The PDK used here is IHP SG13G2 with a modified .lib file: the timing, capacitance and power values were changed, while the .lef, .gds and wire RC files are unchanged. All results below are for the modified .lib, and differ from what the original PDK gives.

$ cat src/rtl/riscv_mem_pkg.sv
// Shared types for the unified memory port: arbiter states, grant encoding and the
// latched request payload.
package riscv_mem_pkg;

  localparam int unsigned MEM_ADDR_W = 32;
  localparam int unsigned MEM_DATA_W = 32;
  localparam int unsigned MEM_BE_W   = MEM_DATA_W / 8;

  localparam logic GRANT_IF = 1'b0;
  localparam logic GRANT_LS = 1'b1;

  typedef enum logic [1:0] {
    IDLE = 2'd0,
    REQ  = 2'd1,
    WAIT = 2'd2
  } arb_state_t;

  typedef struct packed {
    logic [MEM_ADDR_W-1:0] addr;
    logic                  we;
    logic [MEM_DATA_W-1:0] wdata;
    logic [MEM_BE_W-1:0]   be;
  } mem_req_t;

endpackage

$ cat src/rtl/resp_timeout_ctr.sv
// Counts cycles spent waiting for a memory response; flags the last allowed cycle.
module resp_timeout_ctr #(
  parameter int unsigned TIMEOUT = 16
) (
  input  logic clk,
  input  logic rst,
  input  logic i_clear,
  input  logic i_enable,
  output logic o_expired
);

  localparam int unsigned CNT_W = 8;

  logic [CNT_W-1:0] r_cnt;

  always_ff @(posedge clk) begin
    if (rst || i_clear) begin
      r_cnt <= '0;
    end else if (i_enable) begin
      r_cnt <= r_cnt + CNT_W'(1);
    end
  end

  assign o_expired = (r_cnt == CNT_W'(TIMEOUT - 1));

endmodule

$ cat src/rtl/mem_port_arbiter.sv
// Shares one memory port between instruction fetch and load/store: round-robin on ties,
// one outstanding transaction, and a timeout error response if memory never answers.
module mem_port_arbiter
  import riscv_mem_pkg::*;
#(
  parameter int unsigned ADDR_W  = 32,
  parameter int unsigned DATA_W  = 32,
  parameter int unsigned TIMEOUT = 16
) (
  input  logic                clk,
  input  logic                rst,
  input  logic                if_req_valid,
  output logic                if_req_ready,
  input  logic [ADDR_W-1:0]   if_addr,
  output logic                if_resp_valid,
  output logic [DATA_W-1:0]   if_rdata,
  output logic                if_err,
  input  logic                ls_req_valid,
  output logic                ls_req_ready,
  input  logic [ADDR_W-1:0]   ls_addr,
  input  logic                ls_we,
  input  logic [DATA_W-1:0]   ls_wdata,
  input  logic [DATA_W/8-1:0] ls_be,
  output logic                ls_resp_valid,
  output logic [DATA_W-1:0]   ls_rdata,
  output logic                ls_err,
  output logic                mem_req_valid,
  input  logic                mem_req_ready,
  output logic [ADDR_W-1:0]   mem_addr,
  output logic                mem_we,
  output logic [DATA_W-1:0]   mem_wdata,
  output logic [DATA_W/8-1:0] mem_be,
  input  logic                mem_resp_valid,
  input  logic [DATA_W-1:0]   mem_rdata,
  output logic                grant_sel
);

  localparam int unsigned BE_W = DATA_W / 8;

  arb_state_t        r_state;
  logic              r_last_grant;
  logic              r_grant;
  mem_req_t          r_req;
  logic              r_mem_req_valid;
  logic              r_if_resp_valid;
  logic [DATA_W-1:0] r_if_rdata;
  logic              r_if_err;
  logic              r_ls_resp_valid;
  logic [DATA_W-1:0] r_ls_rdata;
  logic              r_ls_err;

  logic              w_any_req;
  logic              w_pick_ls;
  logic              w_accept;
  logic              w_mem_accept;
  logic              w_resp_done;
  logic              w_resp_err;
  logic [DATA_W-1:0] w_resp_rdata;
  logic              w_expired;
  mem_req_t          w_next_req;

  // Arbitration, request formatting and handshake decode.
  always_comb begin
    w_any_req    = if_req_valid || ls_req_valid;
    w_pick_ls    = ls_req_valid && (!if_req_valid || (r_last_grant == GRANT_IF));
    w_accept     = (r_state == IDLE) && !rst && w_any_req;
    if_req_ready = w_accept && !w_pick_ls;
    ls_req_ready = w_accept && w_pick_ls;
    w_next_req   = '0;
    if (w_pick_ls) begin
      w_next_req.addr  = MEM_ADDR_W'(ls_addr);
      w_next_req.we    = ls_we;
      w_next_req.wdata = MEM_DATA_W'(ls_wdata);
      w_next_req.be    = MEM_BE_W'(ls_be);
    end else begin
      w_next_req.addr = MEM_ADDR_W'(if_addr);
      w_next_req.be   = '1;
    end
    w_mem_accept = (r_state == REQ) && mem_req_ready;
    // A response arriving on the last allowed cycle still beats the timeout.
    w_resp_done  = (r_state == WAIT) && (mem_resp_valid || w_expired);
    w_resp_err   = !mem_resp_valid;
    w_resp_rdata = mem_resp_valid ? mem_rdata : '0;
  end

  resp_timeout_ctr #(
    .TIMEOUT (TIMEOUT)
  ) u_timeout (
    .clk       (clk),
    .rst       (rst),
    .i_clear   (w_mem_accept),
    .i_enable  (r_state == WAIT),
    .o_expired (w_expired)
  );

  // State, latched request and registered responses.
  always_ff @(posedge clk) begin
    if (rst) begin
      r_state         <= IDLE;
      r_last_grant    <= GRANT_IF;
      r_grant         <= GRANT_IF;
      r_req           <= '0;
      r_mem_req_valid <= 1'b0;
      r_if_resp_valid <= 1'b0;
      r_if_rdata      <= '0;
      r_if_err        <= 1'b0;
      r_ls_resp_valid <= 1'b0;
      r_ls_rdata      <= '0;
      r_ls_err        <= 1'b0;
    end else begin
      r_if_resp_valid <= 1'b0;
      r_ls_resp_valid <= 1'b0;
      case (r_state)
        IDLE: begin
          if (w_accept) begin
            r_req           <= w_next_req;
            r_grant         <= w_pick_ls;
            r_last_grant    <= w_pick_ls;
            r_mem_req_valid <= 1'b1;
            r_state         <= REQ;
          end
        end
        REQ: begin
          if (w_mem_accept) begin
            r_mem_req_valid <= 1'b0;
            r_state         <= WAIT;
          end
        end
        WAIT: begin
          if (w_resp_done) begin
            if (r_grant == GRANT_LS) begin
              r_ls_resp_valid <= 1'b1;
              r_ls_rdata      <= w_resp_rdata;
              r_ls_err        <= w_resp_err;
            end else begin
              r_if_resp_valid <= 1'b1;
              r_if_rdata      <= w_resp_rdata;
              r_if_err        <= w_resp_err;
            end
            r_state <= IDLE;
          end
        end
        default: r_state <= IDLE;
      endcase
    end
  end

  assign mem_req_valid = r_mem_req_valid;
  assign mem_addr      = ADDR_W'(r_req.addr);
  assign mem_we        = r_req.we;
  assign mem_wdata     = DATA_W'(r_req.wdata);
  assign mem_be        = BE_W'(r_req.be);
  assign grant_sel     = r_grant;
  assign if_resp_valid = r_if_resp_valid;
  assign if_rdata      = r_if_rdata;
  assign if_err        = r_if_err;
  assign ls_resp_valid = r_ls_resp_valid;
  assign ls_rdata      = r_ls_rdata;
  assign ls_err        = r_ls_err;

endmodule
$ cat config.mk
export PLATFORM = ihp-sg13g2
export DESIGN_NAME = mem_port_arbiter
export DESIGN_NICKNAME = d
export VERILOG_FILES = /design/src/rtl/riscv_mem_pkg.sv /design/src/rtl/resp_timeout_ctr.sv /design/src/rtl/mem_port_arbiter.sv
export SDC_FILE = /design/constraint.sdc
export NUM_CORES = 1
export LEC_CHECK = 0
export BUFFER_PORTS_ARGS = -buffer_cell sg13g2_buf_2
export CAP_MARGIN = 20
export CELL_PAD_IN_SITES_DETAIL_PLACEMENT = 1
export CELL_PAD_IN_SITES_GLOBAL_PLACEMENT = 1
export CORE_AREA = 20 20 234 194
export DETAILED_ROUTE_END_ITERATION = 6
export DIE_AREA = 0 0 254 214
export LIB_FILES = /design/modified/sg13g2_stdcell_typ_1p20V_25C.lib
export PLACE_DENSITY = 0.83
export SLEW_MARGIN = 20
export SYNTH_ARGS = -nofsm -noshare
export SYNTH_HDL_FRONTEND = slang
export SYNTH_SLANG_ARGS = --single-unit
$ cat constraint.sdc
create_clock -name clk -period 2.53 [get_ports clk]
set_input_delay 0.506 -clock clk [delete_from_list [all_inputs] [get_ports clk]]
set_output_delay 0.506 -clock clk [all_outputs]
set_load 0.005 [all_outputs]
$ cat ihp-sg13g2_excerpts/config.mk
# Some lines of ihp-sg13g2/config.mk
# A value set with ?= is a default, which the design's own settings replace.
export DONT_USE_CELLS += \
sg13g2_lgcp_1 \
sg13g2_sighold \
sg13g2_slgcp_1 \
sg13g2_dfrbp_2
export MIN_ROUTING_LAYER    ?= Metal2
export MAX_ROUTING_LAYER    ?= Metal5
$ cat ihp-sg13g2_excerpts/tech.lef
# Some lines of ihp-sg13g2/lef/sg13g2_tech.lef
LAYER Metal2
  TYPE ROUTING ;
  DIRECTION VERTICAL ;
  PITCH 0.48 ;
  WIDTH 0.20 ;
END Metal2
LAYER Metal3
  TYPE ROUTING ;
  DIRECTION HORIZONTAL ;
  PITCH 0.42 ;
  WIDTH 0.20 ;
END Metal3
LAYER Metal4
  TYPE ROUTING ;
  DIRECTION VERTICAL ;
  PITCH 0.48 ;
  WIDTH 0.20 ;
END Metal4
LAYER Metal5
  TYPE ROUTING ;
  DIRECTION HORIZONTAL ;
  PITCH 0.42 ;
  WIDTH 0.20 ;
END Metal5
# Some lines of ihp-sg13g2/lef/sg13g2_stdcell.lef
SITE CoreSite
  CLASS CORE ;
  SIZE 0.48 BY 3.78 ;
END CoreSite
$ cat ihp-sg13g2_excerpts/setRC.tcl
# Some lines of ihp-sg13g2/setRC.tcl
# kohm/um and pF/um, for estimates until the routed wires are extracted.
set_layer_rc -layer Metal2 -resistance 2.53519E-03 -capacitance 1.69121E-04
set_layer_rc -layer Metal3 -resistance 1.54329E-03 -capacitance 1.82832E-04
set_layer_rc -layer Metal4 -resistance 6.31424E-04 -capacitance 1.66454E-04
set_layer_rc -layer Metal5 -resistance 6.84051E-04 -capacitance 8.57431E-05
set_wire_rc -signal -resistance 2.07259E-03 -capacitance 1.73072E-04
set_wire_rc -clock -resistance 2.48603E-03 -capacitance 1.44812E-04
$ cat ihp-sg13g2_excerpts/modified/cells.lib
/* modified .lib (not the original values) */
/* An excerpt, not the whole library; the values are the modified ones that the flow read. It holds,
   for a selection of cell families, the type with the most instances after synthesis of the first
   run. Some cells of the worst setup path after layout of the first run are included. Some of that
   path's arcs have their delay table, with only the index points near the path's slews and loads.
   The other tables are samples, cut to their first index points. Other cells, attributes and tables
   are omitted. */
/* /design/modified/sg13g2_stdcell_typ_1p20V_25C.lib (modified) */
library (sg13g2_stdcell_typ_1p20V_25C) {
  delay_model : table_lookup;
  capacitive_load_unit (1,pf);
  leakage_power_unit : "1pW";
  time_unit : "1ns";
  voltage_unit : "1V";
  nom_voltage : 1.2;
  power_lut_template (POWER_7x7ds1) {
    variable_1 : input_transition_time;
    variable_2 : total_output_net_capacitance;
  }
  lu_table_template (TIMING_DELAY_7x7ds1) {
    variable_1 : input_net_transition;
    variable_2 : total_output_net_capacitance;
  }
  power_lut_template (passive_POWER_7x1ds1) {
    variable_1 : input_transition_time;
  }
  cell (sg13g2_a21oi_1) {
    area : 9.072;
    cell_leakage_power : 128.214;
    pin (Y) {
      direction : "output";
      function : "!((A1*A2)+B1)";
      max_capacitance : 0.3;
      timing () {
        related_pin : "A1";
        timing_sense : negative_unate;
        timing_type : combinational;
        cell_rise (TIMING_DELAY_7x7ds1) {
          index_1 ("0.0186, 0.0966, 0.174");
          index_2 ("0.001, 0.0234");
          values ( \
            "0.0539467, 0.205508", \
            "0.083545, 0.242836", \
            "0.0997471, 0.27422" \
          );
        }
      }
      internal_power () {
        related_pin : "B1";
        rise_power (POWER_7x7ds1) {
          index_1 ("0.0186, 0.0966");
          index_2 ("0.001, 0.0234");
          values ( \
            "0.00220478, 0.00264468", \
            "0.00214634, 0.00240001" \
          );
        }
      }
    }
    pin (A1) {
      direction : "input";
      capacitance : 0.00313448;
    }
    pin (A2) {
      direction : "input";
      capacitance : 0.00317147;
    }
    pin (B1) {
      direction : "input";
      capacitance : 0.00299342;
    }
  }
  cell (sg13g2_and2_1) {
    area : 9.072;
    cell_leakage_power : 140.362;
    pin (X) {
      direction : "output";
      function : "(A*B)";
      max_capacitance : 0.3;
    }
    pin (A) {
      direction : "input";
      capacitance : 0.00195777;
    }
    pin (B) {
      direction : "input";
      capacitance : 0.00195281;
    }
  }
  cell (sg13g2_and3_1) {
    area : 12.7008;
    pin (X) {
      direction : "output";
      function : "(A*B*C)";
      max_capacitance : 0.3;
      timing () {
        related_pin : "C";
        timing_sense : positive_unate;
        timing_type : combinational;
        cell_rise (TIMING_DELAY_7x7ds1) {
          index_1 ("0.0186, 0.0966");
          index_2 ("0.0234, 0.039, 0.0648, 0.108");
          values ( \
            "0.226471, 0.282486, 0.373537, 0.525449", \
            "0.264174, 0.320064, 0.411217, 0.562967" \
          );
        }
      }
    }
    pin (A) {
      direction : "input";
      capacitance : 0.0019525;
    }
    pin (B) {
      direction : "input";
      capacitance : 0.0019361;
    }
    pin (C) {
      direction : "input";
      capacitance : 0.00194231;
    }
  }
  cell (sg13g2_buf_1) {
    area : 7.2576;
    cell_leakage_power : 126.865;
    pin (X) {
      direction : "output";
      function : "A";
      max_capacitance : 0.3;
    }
    pin (A) {
      direction : "input";
      capacitance : 0.00215022;
    }
  }
  cell (sg13g2_buf_2) {
    area : 9.072;
    pin (X) {
      direction : "output";
      function : "A";
      max_capacitance : 0.6;
      timing () {
        related_pin : "A";
        timing_sense : positive_unate;
        timing_type : combinational;
        cell_rise (TIMING_DELAY_7x7ds1) {
          index_1 ("0.174, 0.3294");
          index_2 ("0.001, 0.0468, 0.078");
          values ( \
            "0.149521, 0.241845, 0.297451", \
            "0.194046, 0.291741, 0.346441" \
          );
        }
      }
    }
    pin (A) {
      direction : "input";
      capacitance : 0.0024883;
    }
  }
  cell (sg13g2_dfrbpq_1) {
    area : 48.9888;
    cell_leakage_power : 1021.03;
    pin (Q) {
      direction : "output";
      function : "IQ";
      max_capacitance : 0.3;
      timing () {
        related_pin : "CLK";
        timing_sense : non_unate;
        timing_type : rising_edge;
        cell_rise (TIMING_DELAY_7x7ds1) {
          index_1 ("0.0186, 0.0966, 0.174");
          index_2 ("0.039, 0.0648, 0.108");
          values ( \
            "0.370821, 0.471439, 0.638798", \
            "0.424388, 0.524504, 0.691974", \
            "0.460139, 0.560241, 0.727658" \
          );
        }
      }
    }
    pin (CLK) {
      direction : "input";
      capacitance : 0.00229883;
      internal_power () {
        rise_power (passive_POWER_7x1ds1) {
          index_1 ("0.0186, 0.0966");
          values ( \
            "0.0135876, 0.0131124" \
          );
        }
      }
    }
    pin (D) {
      direction : "input";
      capacitance : 0.00117828;
    }
    pin (RESET_B) {
      direction : "input";
      capacitance : 0.00422193;
    }
    ff (IQ,IQN) {
      clear : "RESET_B'";
      clocked_on : "CLK";
      next_state : "D";
    }
  }
  cell (sg13g2_inv_1) {
    area : 5.4432;
    cell_leakage_power : 105.845;
    pin (Y) {
      direction : "output";
      function : "!(A)";
      max_capacitance : 0.3;
      timing () {
        related_pin : "A";
        timing_sense : negative_unate;
        timing_type : combinational;
        cell_rise (TIMING_DELAY_7x7ds1) {
          index_1 ("0.0186, 0.0966");
          index_2 ("0.001, 0.0234, 0.039");
          values ( \
            "0.0246776, 0.101876, 0.153764", \
            "0.0478001, 0.152855, 0.20681" \
          );
        }
      }
    }
    pin (A) {
      direction : "input";
      capacitance : 0.00321154;
    }
  }
  cell (sg13g2_nand2b_1) {
    area : 9.072;
    pin (Y) {
      direction : "output";
      function : "!(!A_N*B)";
      max_capacitance : 0.3;
      timing () {
        related_pin : "A_N";
        timing_sense : positive_unate;
        timing_type : combinational;
        cell_rise (TIMING_DELAY_7x7ds1) {
          index_1 ("0.0966, 0.174, 0.3294");
          index_2 ("0.001, 0.0234");
          values ( \
            "0.0871499, 0.154515", \
            "0.108605, 0.176585", \
            "0.138835, 0.209101" \
          );
        }
      }
    }
    pin (A_N) {
      direction : "input";
      capacitance : 0.00257851;
    }
    pin (B) {
      direction : "input";
      capacitance : 0.00347918;
    }
  }
  cell (sg13g2_nand3_1) {
    area : 9.072;
    cell_leakage_power : 89.8003;
    pin (Y) {
      direction : "output";
      function : "!(A*B*C)";
      max_capacitance : 0.3;
      internal_power () {
        related_pin : "C";
        rise_power (POWER_7x7ds1) {
          index_1 ("0.0186, 0.0966");
          index_2 ("0.001, 0.0234, 0.039");
          values ( \
            "0.00277076, 0.0027848, 0.00273813", \
            "0.00252063, 0.0026591, 0.00265227" \
          );
        }
      }
    }
    pin (A) {
      direction : "input";
      capacitance : 0.00331174;
    }
    pin (B) {
      direction : "input";
      capacitance : 0.00346091;
    }
    pin (C) {
      direction : "input";
      capacitance : 0.00342605;
    }
  }
  cell (sg13g2_nor2_1) {
    area : 7.2576;
    cell_leakage_power : 82.0943;
    pin (Y) {
      direction : "output";
      function : "!(A+B)";
      max_capacitance : 0.3;
      timing () {
        related_pin : "A";
        timing_sense : negative_unate;
        timing_type : combinational;
        cell_rise (TIMING_DELAY_7x7ds1) {
          index_1 ("0.0186, 0.0966, 0.174");
          index_2 ("0.001, 0.0234, 0.039");
          values ( \
            "0.0356557, 0.146979, 0.223292", \
            "0.055769, 0.173434, 0.250003", \
            "0.0666978, 0.196517, 0.274062" \
          );
        }
      }
    }
    pin (A) {
      direction : "input";
      capacitance : 0.00288865;
    }
    pin (B) {
      direction : "input";
      capacitance : 0.00277311;
    }
  }
  cell (sg13g2_o21ai_1) {
    area : 9.072;
    cell_leakage_power : 188.694;
    pin (Y) {
      direction : "output";
      function : "!((A1+A2)*B1)";
      max_capacitance : 0.3;
      timing () {
        related_pin : "A1";
        timing_sense : negative_unate;
        timing_type : combinational;
        cell_rise (TIMING_DELAY_7x7ds1) {
          index_1 ("0.0186, 0.0966, 0.174");
          index_2 ("0.001, 0.0234, 0.039");
          values ( \
            "0.0561469, 0.187847, 0.278027", \
            "0.0800926, 0.215067, 0.305484", \
            "0.0956626, 0.238363, 0.329111" \
          );
        }
      }
    }
    pin (A1) {
      direction : "input";
      capacitance : 0.00266352;
    }
    pin (A2) {
      direction : "input";
      capacitance : 0.00263907;
    }
    pin (B1) {
      direction : "input";
      capacitance : 0.00253561;
    }
  }
  cell (sg13g2_or2_1) {
    area : 9.072;
    cell_leakage_power : 121.789;
    pin (X) {
      direction : "output";
      function : "(A+B)";
      max_capacitance : 0.3;
      timing () {
        related_pin : "A";
        timing_sense : positive_unate;
        timing_type : combinational;
        cell_rise (TIMING_DELAY_7x7ds1) {
          index_1 ("0.0186, 0.0966, 0.174");
          index_2 ("0.001, 0.0234");
          values ( \
            "0.0783497, 0.170054", \
            "0.130007, 0.222439", \
            "0.163321, 0.256961" \
          );
        }
      }
    }
    pin (A) {
      direction : "input";
      capacitance : 0.002765;
    }
    pin (B) {
      direction : "input";
      capacitance : 0.00257277;
    }
  }
  cell (sg13g2_tiehi) {
    area : 7.2576;
    cell_leakage_power : 69.6793;
    pin (L_HI) {
      direction : "output";
      function : "1";
    }
  }
  cell (sg13g2_xnor2_1) {
    area : 14.5152;
    cell_leakage_power : 249.302;
    pin (Y) {
      direction : "output";
      function : "!(A^B)";
      max_capacitance : 0.3;
      timing () {
        related_pin : "A";
        timing_sense : non_unate;
        timing_type : combinational;
        cell_rise (TIMING_DELAY_7x7ds1) {
          index_1 ("0.0186, 0.0966");
          index_2 ("0.001, 0.0234");
          values ( \
            "0.0728908, 0.249796", \
            "0.109797, 0.292901" \
          );
        }
      }
    }
    pin (A) {
      direction : "input";
      capacitance : 0.00635262;
    }
    pin (B) {
      direction : "input";
      capacitance : 0.00574979;
    }
  }
}
# results with the modified .lib
Use of the excerpt's cells after synthesis of the first run
{"cell_type": "dfrbpq_1", "n": 149, "total_area_um2": 7299.3}
{"cell_type": "nand3_1", "n": 118, "total_area_um2": 1070.5}
{"cell_type": "a21oi_1", "n": 75, "total_area_um2": 680.4}
{"cell_type": "o21ai_1", "n": 66, "total_area_um2": 598.8}
{"cell_type": "and2_1", "n": 36, "total_area_um2": 326.6}
{"cell_type": "buf_1", "n": 21, "total_area_um2": 152.4}
{"cell_type": "nor2_1", "n": 20, "total_area_um2": 145.2}
{"cell_type": "buf_2", "n": 19, "total_area_um2": 172.4}
{"cell_type": "xnor2_1", "n": 5, "total_area_um2": 72.6}
{"cell_type": "nand2b_1", "n": 4, "total_area_um2": 36.3}
{"cell_type": "inv_1", "n": 3, "total_area_um2": 16.3}
{"cell_type": "and3_1", "n": 2, "total_area_um2": 25.4}
{"cell_type": "or2_1", "n": 1, "total_area_um2": 9.1}
{"cell_type": "tiehi", "n": 1, "total_area_um2": 7.3}
{"cell_type": "types not in the excerpt (17)", "n": 163, "total_area_um2": 1982.9}
{"cell_type": "total", "n": 683, "total_area_um2": 12595.3}

Cell delays on the worst setup path of the routed design of the first run
With extracted wires. A load is pins plus wire; the timer also models wire resistance, so a delay can differ from the table's value at that load.
{"block": "layout_path_start", "kind": "register to output", "launch_clock_arrival_ns": 0.4679}
{"cell_type": "dfrbpq_1", "arc": "CLK->Q", "edge_in_out": "rise->rise", "input_wire_delay_ns": 0.0000, "in_slew_ns": 0.0295, "fanout": 8, "load_pF": 0.0458, "arc_delay_ns": 0.4042}
{"cell_type": "nand2b_1", "arc": "A_N->Y", "edge_in_out": "rise->rise", "input_wire_delay_ns": 0.0003, "in_slew_ns": 0.2664, "fanout": 1, "load_pF": 0.0031, "arc_delay_ns": 0.1330}
{"cell_type": "and3_1", "arc": "C->X", "edge_in_out": "rise->rise", "input_wire_delay_ns": 0.0000, "in_slew_ns": 0.0352, "fanout": 7, "load_pF": 0.0438, "arc_delay_ns": 0.3065}
{"cell_type": "buf_2", "arc": "A->X", "edge_in_out": "rise->rise", "input_wire_delay_ns": 0.0015, "in_slew_ns": 0.2362, "fanout": 1, "load_pF": 0.0076, "arc_delay_ns": 0.1810}
{"block": "layout_capture", "arrival_ns": 1.4945, "required_time_ns": 2.0240, "slack_ns": 0.5295}

# results with the modified .lib
==> results of run 1 <==
[where the power goes]
| part | total (mW) | internal [mW] | switching (mW) |
|---|---|---|---|
| clock network | 2.69 | 1.90 | 0.789 |
| logic | 0.443 | 0.196 | 0.247 |
| registers | 4.14 | 4.09 | 0.0436 |
[worst paths after layout]
path,startpoint,endpoint,slack (ns),depth (start not counted)
worst min-delay path,ls_addr[17],mem_addr[17]$_SDFFE_PP0P_,0.23,3
worst min register to register,mem_be[3]$_SDFFE_PP0P_,mem_be[3]$_SDFFE_PP0P_,0.38,2
worst max register to register,r_state[1]$_SDFFE_PP0P_,if_rdata[27]$_SDFFE_PP0P_,0.70,6
worst max-delay path,grant_sel$_SDFFE_PP0P_,if_req_ready,0.53,3
[through the flow]
stage | utilization (%) | power, mW | cell area (µm²) | instances
after floorplan | - | 4.39 | 13700 | 831
after global placement | 44.0 | 4.60 | 16000 | 1130
after detailed placement | 44.0 | 4.61 | 16000 | 1130
after CTS | 48.4 | 7.30 | 17600 | 1190
after global routing | 48.4 | 7.47 | 17600 | 1190
final | 48.4 | 7.27 | 17600 | 1190
[sequential cells by signal (all words and copies together), names as in the netlist, 2 cells and up]
name	count
r_state	2
if_rdata	32
mem_be	4
u_timeout.r_cnt	8
mem_addr	32
ls_rdata	32
mem_wdata	32
[cell families (layout without fill, tap and decap cells)]
| family | after synthesis | after routing | synth area share, % |
|---|---|---|---|
| and+or+nand+nor | 269 | 269 | 19.6 |
| buffers and inverters | 73 | 432 | 7.10 |
| other | 1 | 149 | 0.0576 |
| DFF | 149 | 149 | 58.0 |
| AOI/OAI and AO/OA | 183 | 183 | 14.3 |
| xor gates and xnor gates | 8 | 8 | 0.922 |
[layout by cell type, fill, tap and decap left out, drive strengths merged]
cell type,count
buf,429
dfrbpq,149
tiehi,149
nand3,118
a21oi,77
o21ai,66
nand2,41
and2,36
a21o,34
nand3b,28
nor2,21
nor3,7
a22oi,6
xnor2,5
nand2b,4
nor2b,4
inv,3
nor4,3
xor2,3
and3,3
nand4,2
or2,1
and4,1
[metal layers]
metal,vias to the layer above,track usage (%)
Metal5,-,0
Metal4,0,0.0570
Metal2,2997,22.0
Metal1,3364,-
Metal3,77,15.2
[layout make-up]
class	count	area [µm²]
Clock buffer	60	1600
Fill cell	2502	18700
Inverter	3	16.3
Multi-Input combinational cell	460	4390
Sequential cell	149	7300
Tie cell	149	1080
Timing Repair Buffer	369	3190
[critical path, stage by stage, from the launching register on]
cell	delay, ns
dfrbpq_1	0.40
nand2b_1	0.13
and3_1	0.31
buf_2	0.18
==> results by group, run 1 <==
Run status
  • Status: complete, but fails checks
  • Failing checks: fanout limit

Clock network
  • Clk pin slew, worst setup/hold paths: approximately 0.03 ns
  • Root buffer cell: buf_8
  • CTS Buf Count: between 40 and 50
  • Hold Buf Count CTS: 0
  • Worst-Skew Late Latency: 0.48 ns
  • H-tree levels: 5
  • CTS tree: done
  • Post-CTS setup buffers: 0
  • Post-cts sizing count: 0
  • Deepest clock path buffer count: 3
  • Clock sink total: between 100 and 150

Worst setup path
  • Critical path class: reg2out
  • Worst-path fanout max: 8
  • CP required: just over 2 ns
  • Crit path DAT: between 1 and 1.5 ns
  • Worst Setup Start Kind: register
  • Crit path capture type: output port

Synth
  • Cell accounting for the most synthesized area: dfrbpq_1
  • Ys flop type: dfrbpq_1
  • Unique masters post-synth: 31
  • Mapped cell area: approximately 13,000 µm²
  • Syn_area_per_cell: 18.4 µm²
  • Top-count cell post-synth: dfrbpq_1
  • Most frequent cells after synthesis: 149 x dfrbpq_1, 118 x nand3_1, 75 x a21oi_1, 66 x o21ai_1, 39 x nand2_1
  • Sequential share of the synthesized area: 58.0%
  • Synthesis Warnings: 1
  • Top cells by area, synth: dfrbpq_1 58%, nand3_1 8.5%, a21oi_1 5.4%, o21ai_1 4.8%, a21o_1 3.4%
  • Synthesized instance count: 683
  • Top cell type's share of synthesized area: 58.0%
  • FF+latch count, synth: around 150

Floorplan
  • Die Width: roughly 250 µm
  • I/O pin count: 280
  • FP Rows: 45
  • Die Height: 214 µm
  • Core area: 36,300 µm²
  • Well Taps: 0
  • Die area: 54,400 µm²
  • Initial Util: a little over a third

Global routing
  • Largest net degree at the start of global routing: 17
  • First-pass GRT wire length: about 56,000 µm
  • Aggregate global routing overflow: 0
  • Antenna violations before repair: 0
  • GRT Resource Usage Total: under 10%
  • Number of global-route vias before repair: around 7,300

Placed design
  • Pre-CTS WS: around 0.54 ns
  • Port bufs: 279
  • GPL Wtd Cong: 0.642
  • DP HPWL: 30,100 µm

Flow run
  • Max Cap Viol: 0

Detailed routing
  • DRT Pass-1 Iters: 4
  • WL Metal4: 741 µm
  • Antenna-violating nets left: 0
  • DR vias: 6,438
  • WL Metal2: between 15,000 and 20,000 µm
  • DRC violations left: 0
  • Final WL: roughly 37,000 µm
  • Max Used Layer: Metal4
  • DR iter-0 viols: 339
  • Metal3 wire length: 17,500 µm
  • Average wire per standard cell: 31.4 µm
  • Via density: 5.41

Final layout
  • Fin nets: approximately 1,300
  • Layout area overhead: 39.6%
  • Share of layout cells above drive strength 1: roughly 30%
  • Diodes inserted: 0

Timing
  • Worst hold slack: approximately 0.23 ns
  • Relative slew slack: 82.2%
  • Max-fanout violation count: 1
  • Setup TNS Final: 0 ns
  • # setup viols final: 0
  • Setup ws final: 0.530 ns
  • Final Critical Period: 2.00 ns
  • RSZ-0062 raised after global routing: no
  • Pins Over Slew Limit: 0
  • Final Hold Fails: 0
  • Fmax: roughly 500 MHz
  • Clock Skew: between 0.009 and 0.01 ns
  • Slew @ Worst Pin: about 0.45 ns
  • Period Utilization, post-route: 79.1%

Pwr
  • Worst VDD drop: 15,200 µV
  • Pleak: approximately 1500 nW
  • PwrDens: 413 nW/µm²

Hold path
  • Hold Path Class: in2reg
(Power assumes the default switching activity.)
==> run 2: changes to the inputs <==
--- a/config.mk
+++ b/config.mk
@@ -13,7 +13,7 @@
 export DETAILED_ROUTE_END_ITERATION = 6
 export DIE_AREA = 0 0 254 214
 export LIB_FILES = /design/modified/sg13g2_stdcell_typ_1p20V_25C.lib
-export PLACE_DENSITY = 0.83
+export PLACE_DENSITY = 0.86
 export SLEW_MARGIN = 20
 export SYNTH_ARGS = -nofsm -noshare
 export SYNTH_HDL_FRONTEND = slang
==> constraint.sdc (replaced) <==
create_clock -name clk -period 1.8 [get_ports clk]
set_input_delay 0.36 -clock clk [delete_from_list [all_inputs] [get_ports clk]]
set_output_delay 0.36 -clock clk [all_outputs]
set_load 0.005 [all_outputs]
# results with the modified .lib
==> results by group, run 2 (synthesized netlist as in run 1, its figures left out) <==
Run status
  • Status: complete, but fails checks
  • Failing checks: fanout limit

Clock network
  • Clk pin slew, worst setup/hold paths: 0.03 ns (about the same)
  • Hold Buf Count CTS: 0 (unchanged)
  • H-tree levels: 5 (unchanged)
  • Deepest clock path buffer count: 3 (unchanged)
  • CTS tree: done
  • Root buffer cell: buf_8
  • Worst-Skew Late Latency: 0.47 ns (about the same)
  • CTS Buf Count: 49 (unchanged)
  • Clock sink total: 149 (unchanged)

Pwr
  • Worst VDD drop: 7530 µV (-50%)
  • Switching Power: 1.50 mW (+39%)
  • Logic gate share of total power: 6.4% (+0.3 points)
  • P_int: 8.73 mW (+41%)
  • Sequential Power Share: 56.9% (about the same)
  • PwrDens: 571 nW/µm² (+38%)
  • Pleak: 1430 nW (-1.7%)
  • Clock share of power: 36.7% (-0.3 points)
  • Switching share of power: 14.6% (-0.22 points)

Timing
  • RSZ-0062 raised after global routing: no
  • Period Utilization, post-route: between 90% and 100%
  • Slew @ Worst Pin: 0.273 ns (-0.173 ns)
  • Fmax: about 580 MHz
  • Setup TNS Final: 0 ns (unchanged)
  • Final Hold Fails: 0 (unchanged)
  • Clock Skew: 0.00507 ns (-0.00424 ns)
  • Pins Over Slew Limit: 0 (unchanged)
  • # setup viols final: 0 (unchanged)
  • Final Critical Period: 1.72 ns
  • Max-fanout violation count: 1 (unchanged)
  • Relative slew slack: 89.1% (+6.9 points)
  • Worst hold slack: 0.0860 ns (-0.145 ns)

Floorplan
  • Initial Util: 34.7% (unchanged)
  • Core area: 36,300 µm² (unchanged)
  • I/O pin count: 280 (unchanged)
  • Die area: 54,400 µm² (unchanged)
  • FP Rows: 45 (unchanged)
  • Well Taps: 0 (unchanged)
  • Die Width: 254 µm (unchanged)
  • Die Height: 214 µm (unchanged)

Hold path
  • Hold Path Cell Cnt: 3 (unchanged)
  • Hold wc startpoint: ls_addr[17]
  • Hold path endpoint: mem_addr[17]$_SDFFE_PP0P_
  • Hold Path Class: in2reg

Worst setup path
  • Crit-path cells: nor3_2 -> and3_2 -> buf_2
  • Crit-path max cell delay: 0.33 ns (-0.07 ns)
  • Worst-path fanout max: 6 (-2)
  • Kind of cell adding the most delay to the critical path: simple AND/OR/NAND/NOR gates
  • Buf/Inv on CP: 1 (unchanged)
  • Worst Setup Start Kind: register
  • Worst r2r src: r_state[0]$_SDFFE_PP0P_
  • R2r setup slk: 0.19 ns (-0.51 ns)
  • CP required: 1.44 ns (-0.58 ns)
  • Worst path slowest cell: dfrbpq_1
  • Critical path class: reg2out
  • R2R Path End: mem_wdata[13]$_SDFFE_PP0P_
  • R2R cell count: 6 (unchanged)
  • Crit path DAT: 1.36 ns (-0.13 ns)
  • Crit path capture type: output port

Final layout
  • Commonest cells after routing, fill and taps aside: 307 x buf_2, 149 x tiehi, 147 x dfrbpq_1, 118 x nand3_1, 76 x buf_1
  • Share of layout cells above drive strength 1: 31.4% (+1.9 points)
  • Layout area overhead: 42.2%
  • Diodes inserted: 0 (unchanged)
  • Most common cell after layout, fill and taps aside: buf_2
  • Fin nets: 1,336 (+1.2%)

Global routing
  • Number of global-route vias before repair: 7,184 (-1.4%)
  • Top Usage Layer GRT: Metal2
  • Antenna violations before repair: 0 (unchanged)
  • Metal4 Track Usage GR: 0.138% (+0.081 points)
  • Aggregate global routing overflow: 0 (unchanged)
  • First-pass GRT wire length: 54,200 µm (-2.6%)
  • GRT Resource Usage Total: 8.92% (-0.19 points)
  • Grt Metal3 use: 14.9% (-0.21 points)
  • Largest net degree at the start of global routing: 17 (unchanged)
  • GRT Metal2 Usage: 21.3% (-0.68 points)

Placed design
  • GPL Wtd Cong: 0.641 (-0.23%)
  • Port bufs: 279 (unchanged)
  • DP HPWL: 30,300 µm (+0.77%)

Detailed routing
  • Average wire per standard cell: 31.1 µm (-1.1%)
  • Antenna-violating nets left: 0 (unchanged)
  • DRT Pass-1 Iters: 4 (unchanged)
  • DRC violations left: 0 (unchanged)
  • Via density: 5.40 (-0.27%)
  • Final WL: 37,500 µm (+0.22%)
  • DR iter-0 viols: 306 (-9.7%)
  • DR vias: 6,507 (+1.1%)

Flow run
  • Max Cap Viol: 0 (unchanged)
[run 2: worst reg2reg max path: cells and delay by family, from the launching register on]
family,cells,stage delay (ns)
AO/OA/AOI/OAI,1,0.19
buffers and inverters,3,0.54
AND/OR/NAND/NOR,2,0.39
flip-flops,1,0.33
[run 2: area by class of cell]
type / instances / area, µm²
Sequential cell: 149 / 7300
Inverter: 3 / 16.3
Tie cell: 149 / 1080
Fill cell: 2529 / 18400
Clock buffer: 60 / 1600
Timing Repair Buffer: 385 / 3510
Multi-Input combinational cell: 460 / 4390
[run 2: timing repair]
item / in CTS / in global routing
setup buffers: 1 / 4
gates resized for setup: 2 / 1
pin swaps: 2 / 1
endpoints found under the setup margin: 2 / 1
[run 2: worst max path at each step]
stage | endpoint | cells past startpoint | startpoint | slack (ns)
after floorplan | mem_wdata[3]$_SDFFE_PP0P_ | 6 | if_req_valid | 0.51
after global placement | mem_wdata[4]$_SDFFE_PP0P_ | 6 | rst | 0.23
after detailed placement | mem_wdata[1]$_SDFFE_PP0P_ | 6 | ls_req_valid | 0.17
after CTS | if_req_ready | 3 | r_state[1]$_SDFFE_PP0P_ | 0.004
after global routing | if_req_ready | 3 | r_state[0]$_SDFFE_PP0P_ | 0.01
final | if_req_ready | 3 | r_state[0]$_SDFFE_PP0P_ | 0.08
[run 2: per-stage QoR]
| stage | power (mW) | setup slack [ns] | std cells | utilization, % | cell area, µm² |
|---|---|---|---|---|---|
| 6_report | 10.2 | 0.0832 | 1206 | 49.3 | 17900 |
| 5_1_grt | 10.5 | 0.0147 | 1206 | 49.3 | 17900 |
| 4_1_cts | 10.3 | 0.00368 | 1202 | 49.2 | 17900 |
| 3_5_place_dp | 6.51 | 0.172 | 1141 | 44.8 | 16300 |
| 3_3_place_gp | 6.49 | 0.233 | 1141 | 44.8 | 16300 |
| 2_1_floorplan | 6.17 | 0.514 | 831 | - | 13700 |
[run 2: power by group through the flow]
stage               sequential (mW)  combinational, mW  clock, mW
finish                         5.82              0.659       3.75
floorplan                      5.85              0.323          0
detailed placement             5.87              0.643          0
global route                   5.82              0.722       3.95
global placement               5.87              0.630          0
CTS                            5.82              0.651       3.80
[run 2: metal layers]
metal / up-vias / wire [µm]
Metal1: 3402 / -
Metal2: 3036 / 19500
Metal3: 69 / 17500
Metal4: 0 / 391
Metal5: - / 0
==> run 3: changes to the inputs <==
--- a/config.mk
+++ b/config.mk
@@ -5,13 +5,14 @@
 export SDC_FILE = /design/constraint.sdc
 export NUM_CORES = 1
 export LEC_CHECK = 0
+export ABC_AREA = 1
 export BUFFER_PORTS_ARGS = -buffer_cell sg13g2_buf_2
 export CAP_MARGIN = 20
 export CELL_PAD_IN_SITES_DETAIL_PLACEMENT = 1
 export CELL_PAD_IN_SITES_GLOBAL_PLACEMENT = 1
-export CORE_AREA = 20 20 234 194
+export CORE_AREA = 20 20 238 197
 export DETAILED_ROUTE_END_ITERATION = 6
-export DIE_AREA = 0 0 254 214
+export DIE_AREA = 0 0 258 217
 export LIB_FILES = /design/modified/sg13g2_stdcell_typ_1p20V_25C.lib
 export PLACE_DENSITY = 0.86
 export SLEW_MARGIN = 20
# results with the modified .lib
==> results by group, run 3 <==
Synth
  • Most frequent cells after synthesis: 149 x dfrbpq_1, 144 x nor2_1, 138 x nor2b_1, 64 x nand2_1, 64 x nand4_1
  • FF+latch count, synth: 149 (unchanged)
  • Unique masters post-synth: 24 (-23%)
  • Mapped cell area: 13,100 µm² (+3.8%)
  • Largest family of logic cells by synthesized area: simple AND/OR/NAND/NOR gates
  • Syn_area_per_cell: 16.7 µm² (-9.2%)
  • Top cell type's share of synthesized area: 55.8% (-2.1 points)
  • XOR/XNOR Fraction of Synth Area: 0% (-0.92 points)
  • Sequential share of the synthesized area: 55.8% (-2.1 points)
  • Synthesized instance count: 781 (+14%)
  • Mux cell area share after synthesis: 0% (unchanged)
  • Compound-cell area share of the yosys netlist: 7.95% (-6.4 points)
  • Simple-Gate Fraction of Synth Area: 28.2% (+8.5 points)
  • Synthesis Warnings: 1 (unchanged)
  • Top-count cell post-synth: dfrbpq_1
  • Top cells by area, synth: dfrbpq_1 56%, nor2b_1 9.6%, nor2_1 8.0%, nand4_1 5.3%, a21oi_1 4.1%
  • Ys flop type: dfrbpq_1
  • Cell accounting for the most synthesized area: dfrbpq_1

Final layout
  • Diodes inserted: 0 (unchanged)
  • Fin nets: 1,436 (+7.5%)
  • Register area: 7300 µm² (about the same)
  • Share of layout cells above drive strength 1: 28.5% (-2.9 points)
  • Most common cell after layout, fill and taps aside: buf_2
  • Final-layout fill cell count: 2,678 (+5.9%)
  • Commonest cells after routing, fill and taps aside: 303 x buf_2, 149 x dfrbpq_1, 149 x tiehi, 143 x nor2_1, 138 x nor2b_1
  • Layout area overhead: 40.0%
  • Multi-input gate area: 4730 µm² (+7.7%)
  • Fin cells: 1,306 (+8.3%)

Hold path
  • Hold Path Cell Cnt: 3 (unchanged)
  • Hold Path Class: in2reg

Global routing
  • Number of global-route vias before repair: 7,265 (+1.1%)
  • GRT Resource Usage Total: 8.41% (-0.50 points)
  • Top Usage Layer GRT: Metal2
  • GRT Metal2 Usage: 20.8% (-0.57 points)
  • First-pass GRT wire length: 53,800 µm (-0.82%)
  • Metal4 Track Usage GR: 0.0918% (-0.047 points)
  • Antenna violations before repair: 0 (unchanged)
  • Aggregate global routing overflow: 0 (unchanged)
  • Grt Metal3 use: 13.5% (-1.4 points)
  • Largest net degree at the start of global routing: 17 (unchanged)

Timing
  • Max-fanout violation count: 1 (unchanged)
  • RSZ-0062 raised after global routing: no
  • Fmax: 604 MHz (+3.8%)
  • Clock Skew: 0.00543 ns (+0.000360 ns)
  • Final Critical Period: 1.65 ns (-0.0624 ns)
  • Relative slew slack: 89.7% (+0.60 points)
  • Pins Over Slew Limit: 0 (unchanged)
  • Period Utilization, post-route: 91.9% (-3.5 points)
  • # setup viols final: 0 (unchanged)
  • Setup TNS Final: 0 ns (unchanged)
  • Slew @ Worst Pin: 0.258 ns (-0.0151 ns)
  • Final Hold Fails: 0 (unchanged)

Run status
  • Failing checks: fanout limit
  • Status: complete, but fails checks

Pwr
  • Clock share of power: 37.2% (+0.5 points)
  • PwrDens: 554 nW/µm² (-3.0%)
  • Pleak: 1490 nW (+4.2%)
  • Sequential Power Share: 56.5% (-0.4 points)
  • Switching Power: 1.53 mW (+2.1%)
  • Logic gate share of total power: 6.3% (about the same)
  • Switching share of power: 15.1% (+0.43 points)
  • Overall power: 10.1 mW (-0.77%)
  • P_int: 8.62 mW (-1.3%)
  • Worst VDD drop: 9300 µV (+23%)

Floorplan
  • Well Taps: 0 (unchanged)
  • Die Height: 217 µm (+1.4%)
  • FP Rows: 46 (+2.2%)
  • Die Width: 258 µm (+1.6%)
  • Initial Util: 34.6% (-0.081 points)
  • I/O pin count: 280 (unchanged)
  • Core area: 37,800 µm² (+4.1%)
  • Die area: 56,000 µm² (+3.0%)

Clock network
  • Worst-Skew Late Latency: 0.47 ns (about the same)
  • Clock sink total: 149 (unchanged)
  • Clk pin slew, worst setup/hold paths: 0.03 ns (about the same)
  • Root buffer cell: buf_8
  • CTS tree: done
  • CTS Buf Count: 49 (unchanged)
  • Deepest clock path buffer count: 3 (unchanged)
  • H-tree levels: 5 (unchanged)

Detailed routing
  • Via density: 5.10 (-5.5%)
  • DR vias: 6,661 (+2.4%)
  • DRT Pass-1 Iters: 4 (unchanged)
  • Final WL: 36,000 µm (-4.0%)
  • Antenna-violating nets left: 0 (unchanged)
  • Average wire per standard cell: 27.6 µm (-11%)
  • DRC violations left: 0 (unchanged)
  • DR iter-0 viols: 174 (-43%)

Worst setup path
  • Crit path capture type: output port
  • CP required: 1.44 ns (about the same)
  • Worst-path fanout max: 5 (-1)
  • Crit path DAT: 1.29 ns (-0.07 ns)
  • R2R cell count: 8 (+2)
  • Critical path class: reg2out
  • Worst Setup Start Kind: register

Placed design
  • Post-Place Cells: 1,245 (+9.1%)
  • Port bufs: 279 (unchanged)
  • DP HPWL: 29,700 µm (-2.1%)
  • GPL Wtd Cong: 0.539 (-16%)

Flow run
  • Max Cap Viol: 0 (unchanged)
[run 3: power by group through the flow]
| stage | sequential, mW | combinational (mW) | clock, mW |
|---|---|---|---|
| 4_1_cts | 5.73 | 0.643 | 3.83 |
| 5_1_grt | 5.73 | 0.723 | 4.01 |
| 3_3_place_gp | 5.78 | 0.626 | 0 |
| 2_1_floorplan | 5.78 | 0.346 | 0 |
| 3_5_place_dp | 5.79 | 0.639 | 0 |
| 6_report | 5.73 | 0.644 | 3.77 |
[run 3: routing by layer]
layer | share of wire [%] | up-vias | wire [µm]
Metal1 | - | 3623 | -
Metal3 | 43 | 60 | 15700
Metal5 | 0 | - | 0
Metal4 | 1.3 | 0 | 479
Metal2 | 55 | 2978 | 19900
[run 3: final timing paths]
kind                                                 startpoint                               to  slack (ns)
worst max-delay path                    r_state[1]$_SDFFE_PP0P_                     if_req_ready        0.15
worst min-delay path                                if_addr[12]        mem_addr[12]$_SDFFE_PP0P_        0.11
worst min register to register  u_timeout.r_cnt[1]$_SDFFE_PP0P_  u_timeout.r_cnt[1]$_SDFFE_PP0P_        0.39
worst max register to register          r_state[1]$_SDFFE_PP0P_        if_rdata[29]$_SDFFE_PP0P_        0.16
[run 3: layout make-up]
class                           instances  share of cell area [%]
Timing Repair Buffer                  383                    18.8
Sequential cell                       149                    39.9
Multi-Input combinational cell        539                    25.8
Inverter                               26                   0.852
Tie cell                              149                    5.91
Clock buffer                           60                    8.76
[run 3: metrics by stage]
stage | setup slack, ns | hold slack [ns] | utilization [%] | cell area, µm²
6_report | 0.146 | 0.107 | 48.4 | 18300
4_1_cts | 0.0234 | 0.0761 | 48.4 | 18300
3_5_place_dp | 0.107 | 0.375 | 44.1 | 16700
5_1_grt | 0.00424 | 0.0740 | 48.4 | 18300
2_1_floorplan | 0.545 | 0.354 | - | 14200
3_3_place_gp | 0.139 | 0.359 | 44.1 | 16700
[run 3: logic make-up after synthesis]
kind of cell	count (synthesis)
compound gates	106
buf+inv	92
flops	149
other cells	1
simple gates	433
[run 3: timing repair]
item	4_1_cts	5_1_grt
pin swaps	0	1
hold buffers	0	0
setup endpoints to repair	1	18
cloned	0	0
resized for setup	1	1
endpoints found under the hold margin	0	0
setup buffers	0	1
[run 3: worst max-delay path, cell delays in order, from the launching register on]
cell and delay, ns:
dfrbpq_1 0.28, nor2_1 0.07, o21ai_1 0.07, nor2_2 0.08, inv_1 0.07, nor2_2 0.11
buf_2 0.15
